==> src/rtl/mem_port_arbiter_pkg.sv <==
// Shared types and constants for the instruction/data memory port arbiter.
// The FSM encoding, grant type and fetch byte-enable constant live here.
package mem_port_arbiter_pkg;

    localparam int         WORD_BITWIDTH_DEFAULT = 32;
    localparam logic [3:0] FETCH_BE              = 4'hF;
    localparam logic [3:0] RESET_BE              = 4'h0;

    typedef enum logic [1:0] {
        IDLE   = 2'd0,
        BUSY_I = 2'd1,
        BUSY_D = 2'd2
    } arb_state_e;

    typedef enum logic [1:0] {
        GNT_NONE  = 2'd0,
        GNT_FETCH = 2'd1,
        GNT_DATA  = 2'd2
    } grant_e;

    // Width of a counter that must be able to hold the value 'limit'.
    function automatic int cnt_width(input int limit);
        return (limit < 1) ? 1 : $clog2(limit + 1);
    endfunction

endpackage

==> src/rtl/mem_port_arbiter_starve_counter.sv <==
// Counts consecutive data grants made while fetch is waiting; saturates at LIMIT.
// 'sat' tells the arbiter that fetch must win the next contested grant.
module starve_counter
    import mem_port_arbiter_pkg::*;
#(
    parameter int LIMIT = 4,
    parameter int CNT_W = cnt_width(LIMIT)
) (
    input  logic             clk,
    input  logic             rst_n,
    input  logic             inc,
    input  logic             clr,
    output logic             sat,
    output logic [CNT_W-1:0] cnt
);

    localparam logic [CNT_W-1:0] LIMIT_VAL = CNT_W'(LIMIT);

    assign sat = (cnt == LIMIT_VAL);

    // NOTE: sequential state is always updated with non-blocking assignments so
    // every flop samples the pre-edge values of its neighbours.
    always_ff @(posedge clk or negedge rst_n) begin
        if (!rst_n) begin
            cnt <= '0;
        end else if (clr) begin
            cnt <= '0;
        end else if (inc && !sat) begin
            cnt <= cnt + CNT_W'(1);
        end
    end

endmodule

==> src/rtl/mem_port_arbiter.sv <==
// Arbitrates one memory port between instruction fetch and the data (MEM) stage.
// Data has priority; a saturating starvation counter eventually forces a fetch grant.
module mem_port_arbiter
    import mem_port_arbiter_pkg::*;
#(
    parameter int WORD_BITWIDTH = WORD_BITWIDTH_DEFAULT,
    parameter int STARVE_LIMIT  = 4
) (
    input  logic                     clk,
    input  logic                     rst_n,
    input  logic                     if_req,
    input  logic [WORD_BITWIDTH-1:0] if_addr,
    output logic                     if_ack,
    input  logic                     d_req,
    input  logic                     d_we,
    input  logic [WORD_BITWIDTH-1:0] d_addr,
    input  logic [WORD_BITWIDTH-1:0] d_wdata,
    input  logic [3:0]               d_be,
    output logic                     d_ack,
    output logic [WORD_BITWIDTH-1:0] rdata,
    output logic                     mem_req,
    output logic                     mem_we,
    output logic [WORD_BITWIDTH-1:0] mem_addr,
    output logic [WORD_BITWIDTH-1:0] mem_wdata,
    output logic [3:0]               mem_be,
    input  logic [WORD_BITWIDTH-1:0] mem_rdata,
    input  logic                     mem_ready
);

    localparam int CNT_W = cnt_width(STARVE_LIMIT);

    arb_state_e       state;
    grant_e           grant;
    logic             arb_en;
    logic             if_pend;
    logic             d_pend;
    logic             starve_inc;
    logic             starve_clr;
    logic             starve_sat;
    logic [CNT_W-1:0] starve_cnt;

    // Completion handshake is combinational so the requester sees it in the ready cycle.
    assign mem_req = (state != IDLE);
    assign if_ack  = (state == BUSY_I) && mem_ready;
    assign d_ack   = (state == BUSY_D) && mem_ready;
    assign rdata   = mem_rdata;

    // NOTE: every signal written in always_comb gets a default first, so no path
    // leaves it unassigned and no latch is inferred.
    always_comb begin
        grant   = GNT_NONE;
        arb_en  = (state == IDLE) || mem_ready;
        // The requester completing this cycle is still holding req; it is not a new request.
        if_pend = if_req && (state != BUSY_I);
        d_pend  = d_req  && (state != BUSY_D);
        if (arb_en) begin
            if (d_pend && !(if_pend && starve_sat)) begin
                grant = GNT_DATA;
            end else if (if_pend) begin
                grant = GNT_FETCH;
            end
        end
    end

    assign starve_inc = (grant == GNT_DATA) && if_req;
    assign starve_clr = (grant == GNT_FETCH) || !if_req;

    starve_counter #(
        .LIMIT (STARVE_LIMIT),
        .CNT_W (CNT_W)
    ) u_starve_counter (
        .clk   (clk),
        .rst_n (rst_n),
        .inc   (starve_inc),
        .clr   (starve_clr),
        .sat   (starve_sat),
        .cnt   (starve_cnt)
    );

    // NOTE: the command registers are reset as well as the FSM, so the memory
    // never sees stale address or data from an abandoned transaction.
    always_ff @(posedge clk or negedge rst_n) begin
        if (!rst_n) begin
            state     <= IDLE;
            mem_we    <= 1'b0;
            mem_addr  <= '0;
            mem_wdata <= '0;
            mem_be    <= RESET_BE;
        end else begin
            unique case (grant)
                GNT_DATA: begin
                    state     <= BUSY_D;
                    mem_we    <= d_we;
                    mem_addr  <= d_addr;
                    mem_wdata <= d_wdata;
                    mem_be    <= d_be;
                end
                GNT_FETCH: begin
                    state    <= BUSY_I;
                    mem_we   <= 1'b0;
                    mem_addr <= if_addr;
                    mem_be   <= FETCH_BE;
                end
                default: begin
                    // Outside an arbitration cycle the command holds until mem_ready.
                    if (arb_en) begin
                        state <= IDLE;
                    end
                end
            endcase
        end
    end

endmodule
==> config.mk <==
export PLATFORM = asap7
export DESIGN_NAME = mem_port_arbiter
export DESIGN_NICKNAME = d
export VERILOG_FILES = /design/src/rtl/mem_port_arbiter_pkg.sv /design/src/rtl/mem_port_arbiter_starve_counter.sv /design/src/rtl/mem_port_arbiter.sv
export SDC_FILE = /design/constraint.sdc
export NUM_CORES = 1
export LEC_CHECK = 0
export ABC_AREA = 0
export BUFFER_PORTS_ARGS = -buffer_cell BUFx2_ASAP7_75t_R
export CORE_UTILIZATION = 40
export CORNER = WC
export CTS_CLUSTER_DIAMETER = 5
export DETAILED_ROUTE_END_ITERATION = 8
export GPL_TIMING_DRIVEN = 0
export HOLD_SLACK_MARGIN = 12.0
export PLACE_DENSITY = 0.74
export SYNTH_ARGS = -nofsm -noshare
export SYNTH_HDL_FRONTEND = slang
export SYNTH_SLANG_ARGS = --single-unit
==> constraint.sdc <==
# times in ps, capacitances in fF
create_clock -name clk -period 592 [get_ports clk]
set_clock_uncertainty 15 [all_clocks]
set_input_delay 118.4 -clock clk [delete_from_list [all_inputs] [get_ports clk]]
set_output_delay 118.4 -clock clk [all_outputs]
set_load 2 [all_outputs]
* Word level (Yosys, flattened, before mapping)
Index checks and enable logic that the tools add are counted.
** Cells by class
- Reduce and logical (&&, ||, !) cells :: 18
- Muxes and demuxes :: 10
- Eq/ne operators :: 7
- Add/subtract/negate cells :: 1
** Operators by type and width (number)
- 32-bit case mux with 2 select lines :: 1
- 1-bit logical AND :: 8
- 4-bit case mux with 2 select lines :: 1
- 2-bit 2-to-1 mux :: 3
- 3-bit 2-to-1 mux :: 2
- 2-bit nonzero test :: 3
- 2-bit by 1-bit == test with 1-bit output (second input constant) :: 2
- 2-bit == test (second input constant) :: 2
- 2-bit case mux with 2 select lines :: 1
- 3-bit by 1-bit adder with 3-bit output (second input constant) :: 1
- 3-bit == test (second input constant) :: 1
- 1-bit logical NOT :: 3
- 3-bit nonzero test :: 1
- 2-bit logical NOT :: 1
- 1-bit logical OR :: 2
- 2-bit by 1-bit inequality test with 1-bit output (second input constant) :: 1
- 2-bit inequality test (second input constant) :: 1
- 1-bit case mux with 2 select lines :: 1
- 1-bit 2-to-1 mux :: 1
** Storage, ports and cells
- Register bits after elaboration :: 74
- Output and inout port bits :: 104

* Longest topological paths before layout
- Word-level depth :: 12
- Depth in mapped cells :: 8

* Cells and area by module
A second synthesis with hierarchy kept.
** Unflattened totals
- Cell total of the unflattened synthesis :: 421
- Area total of the unflattened synthesis :: 56.731 µm²
** Modules (own cells, without submodules)
- mem_port_arbiter :: area each 54.092 µm², cells an instance 402, seq. area each 26.915 µm², times used 1
- starve_counter :: area each 2.639 µm², cells an instance 19, seq. area each 1.137 µm², times used 1

* Worst setup path after synthesis
OpenSTA, ideal clock, no wires.
- Path kind :: register to register
- Start :: register state[0]
- End :: register mem_wdata[15]
- Clock period less this slack :: 456.3 ps
- Data required time :: 542.8 ps
- Data arrival time :: 407.1 ps
- Setup time :: 34.2 ps
- Stages on the path, launching flop included :: 7
- Buffers on the path :: 2
- Path slack :: 135.7 ps
- Path through :: DFFASRHQNx1 AND5x1 OA33x2 BUFx3 BUFx2 NAND2x1 OA21x2
** Between the ends
- Longest elaborated chain between the ends :: 8
** RTL lines
- start, declared :: RTL line mem_port_arbiter.sv:32 : arb_state_e state;
- start signal, assigned :: RTL line mem_port_arbiter.sv:84 : state <= IDLE;
- start signal, assigned :: RTL line mem_port_arbiter.sv:92 : state <= BUSY_D;
- start signal, assigned :: RTL line mem_port_arbiter.sv:99 : state <= BUSY_I;
- 2-bit by 1-bit inequality test with 1-bit output :: RTL line mem_port_arbiter.sv:54 : if_pend = if_req && (state != BUSY_I);
- 1-bit logical AND :: RTL line mem_port_arbiter.sv:54
- 1-bit logical AND :: RTL line mem_port_arbiter.sv:57 : if (d_pend && !(if_pend && starve_sat)) begin
- 1-bit logical NOT :: RTL line mem_port_arbiter.sv:57
- 1-bit logical AND :: RTL line mem_port_arbiter.sv:57
- 2-bit 2-to-1 mux :: RTL line mem_port_arbiter.sv:57
- 2-bit 2-to-1 mux * :: RTL line mem_port_arbiter.sv:56 : if (arb_en) begin
- 2-bit == test * :: RTL line mem_port_arbiter.sv:90 : unique case (grant)
- end signal, assigned :: RTL line mem_port_arbiter.sv:95 : mem_wdata <= d_wdata;
- end, declared :: RTL line mem_port_arbiter.sv:24 : output logic [WORD_BITWIDTH-1:0] mem_wdata,
Every way passes the cells marked *; elsewhere a longest branch is shown, timed or not.
A chain may end at the register's enable or synchronous reset.

* Worst setup path after layout
- Start :: register state[0]
- End :: register mem_wdata[30]
The elaborated chain is that of the path after synthesis.

==> run_results.csv <==
group,metric,value,unit
clock_tree,clk_latency,90,ps
clock_tree,cts_tree,"built",
place,port_buffers,209,
synthesis,synth_cell_types,27,
clock_tree,clock_sinks,74,
clock_tree,cts_root_buf,"BUFx4",
place,hpwlAfterDp,1.18,mm
global_routing,gr-total-overflow,0,
run_status,outcome,"finished, final reports clean",
detailed_routing,route.m4.wl,162,um
sta,final_max_slew_viol_count,0,
place,gp_congestion,0.565,
layout,design_area,77.7,um^2
synthesis,async_flop_share,100,%
synthesis,ys_ff_latch,74,
synthesis,synth_area,54.3,um^2
setup_path,path_buf_inv,2,
detailed_routing,ant_nets,0,
detailed_routing,firstDrtPassIters,4,
synthesis,ys_warn_count,1,
synthesis,syn_area_per_cell,0.143,um^2
setup_path,worstSetupPathType,"reg2reg",
detailed_routing,m2Wirelength,451,um
power,p_leak,705,nW
floorplanning,die_area,186,um^2
setup_path,worstSetupStartpointType,"flop",
sta,fin_crit,490,ps
clock_tree,h-tree-depth,3,
power,finalPower,602,uW
sta,fmax,2040,MHz
power,peakVddDrop,2570,uV
synthesis,yosysSeqAreaShare,51.6,%
global_routing,grt_pass1_wl,2.22,mm
sta,report.final.setup_viol,0,
detailed_routing,drt_wl_total,1.48,mm
power,switching_share,35.7,%
detailed_routing,drt-wirelength-per-cell,1.94,um
synthesis,synth_top_flop_cell,"DFFASRHQNx1",
clock_tree,post_cts_resized,0,
clock_tree,cts_inserted_buffers,9,
setup_path,required,638,ps
detailed_routing,drt-initial-drc-count,149,
setup_path,crit_chain,"AND5x1, OA33x2, BUFx3, BUFx2, NAND2x1, OA21x2",
global_routing,grt_max_degree,31,
layout,nNetsFinal,815,
setup_path,cpMaxStageDelayCell,"DFFASRHQNx1",
setup_path,r2r-start,"state[0]",
setup_path,critPathArrivalTime,536,ps
power,clkPwrFrac,13.3,%
sta,hold_viol,0,
detailed_routing,viasPerCell,6.27,
setup_path,r2r_slack,102,ps
clock_tree,hold_buffers,1,
place,place_area,75.9,um^2
synthesis,synthCells,381,
layout,diodes,0,
setup_path,r2r_end,"mem_wdata[30]",
clock_tree,clk_pin_slew,34,ps
layout,areaGrowthSynthToFinish,43.1,%
power,pwr-share-comb,49.2,%
floorplanning,io_pins,242,
place,post-place-ws,78.0,ps
clock_tree,clk_path_buf_depth,2,
floorplanning,die_w,13.7,um
power,p_int,386,uW
synthesis,synth_area_leader_cell,"DFFASRHQNx1",
floorplanning,num_rows,42,
power,pwr-share-seq,37.5,%
global_routing,grt_pass1_vias,4723,
layout,fillers,717,
setup_path,critPathMaxStageDelay,138,ps
setup_path,cp_top_family,"flip-flops",
floorplanning,start_util,41.3,%
power,power.density,7740,nW/um^2
setup_path,cp-end-kind,"flop",
setup_path,startpoint,"state[0]",
detailed_routing,drcViolationCount,0,
min_path,hp-class,"in2async",
floorplanning,core-area,132,um^2
sta,fin_ws,102,ps
synthesis,synth_area_leaders,"DFFASRHQNx1, AO221x1, BUFx2",
setup_path,cp_max_fo,10,
synthesis,synth_top_area_share,51.6,%
sta,tightest_slew,127,ps
setup_path,reg2reg_depth,6,
layout,drive_gt1_share,49.0,%
global_routing,grtUsageTotal,9.51,%
sta,rsz0062_at_grt,"false",
flow_run,cap_violations,0,
layout,post-route-util,59.0,%
detailed_routing,wl_m3,675,um
detailed_routing,vias,4793,
clock_tree,cts_setup_buffers,0,
sta,finalCritPeriodShare,82.8,%
power,power.switching,215,uW
sta,setup_tns,0,ps
floorplanning,die_h,13.7,um
sta,slew_headroom,60.4,%
-- cell usage after synthesis, drive strengths merged, types with 2 or more instances --
master,n
OA21,35
AND2,8
AO221,36
NOR2,2
AO21,3
AOI21,2
AND3,35
NAND2,38
INV,75
OA211,4
DFFASRHQN,74
AND4,2
BUF,56
OR4,2
-- layer usage --
layer,GRT usage [%],vias to the layer above,part of all wire [%]
M4,3.21,198,11
M7,0,-,0
M3,18.3,409,46
M5,7.34,0,13
M1,-,1745,-
M6,0,0,0
M2,18.4,2441,30
-- layout by cell type (no fill, tap or decap), types with 8 or more instances in the layout --
| cell | count |
|---|---|
| AND2x2 | 8 |
| AND3x1 | 35 |
| AO221x1 | 36 |
| BUFx2 | 259 |
| BUFx4 | 9 |
| DFFASRHQNx1 | 74 |
| INVx1 | 74 |
| NAND2x1 | 38 |
| OA21x2 | 35 |
| TIEHIx1 | 74 |
-- cell type report --
class                           instances  area [um^2]  area share, %
Timing Repair Buffer                  212         16.0           20.5
Buffer                                 56         4.36           5.61
Tap cell                               84         2.45           3.15
Clock buffer                           14         1.72           2.21
Tie cell                               74         3.24           4.16
Inverter                               75         3.32           4.28
Sequential cell                        74         28.1           36.1
Clock inverter                          1       0.0729         0.0938
Multi-Input combinational cell        175         18.5           23.9
-- worst max path at each step --
stage / endpoint / cells past startpoint
after global placement: mem_wdata[5] / 8
final: mem_wdata[30] / 6
after CTS: mem_wdata[1] / 6
after detailed placement: mem_wdata[5] / 8
after floorplan: mem_wdata[15] / 6
after global routing: mem_wdata[30] / 6
-- kinds of logic after synthesis --
group           Yosys count  synth area share, %
other cells               1               0.0805
simple gates             89                 14.5
xor+xnor                  1                0.295
flops                    74                 51.6
compound gates           85                 19.3
buf+inv                 131                 14.1
-- state kept, by name, indices dropped and copies added (netlist names) --
register	count
mem_addr	32
mem_we	1
mem_wdata	32
mem_be	4
u_starve_counter.cnt	3
state	2
-- stage by stage --
stage	hold WS (ps)	std cells
finish	34.3	765
global route	32.7	765
CTS	33.8	765
detailed placement	88.0	749
global placement	87.6	747
floorplan	75.2	454
-- power by group through the flow --
| stage | clock network, mW | logic (mW) | registers, mW |
|---|---|---|---|
| after floorplan | 0 | 0.197 | 0.225 |
| after global placement | 0 | 0.291 | 0.228 |
| after detailed placement | 0 | 0.295 | 0.229 |
| after CTS | 0.0809 | 0.297 | 0.226 |
| after global routing | 0.0847 | 0.311 | 0.229 |
| final | 0.0799 | 0.296 | 0.226 |
(Power assumes the default switching activity.)
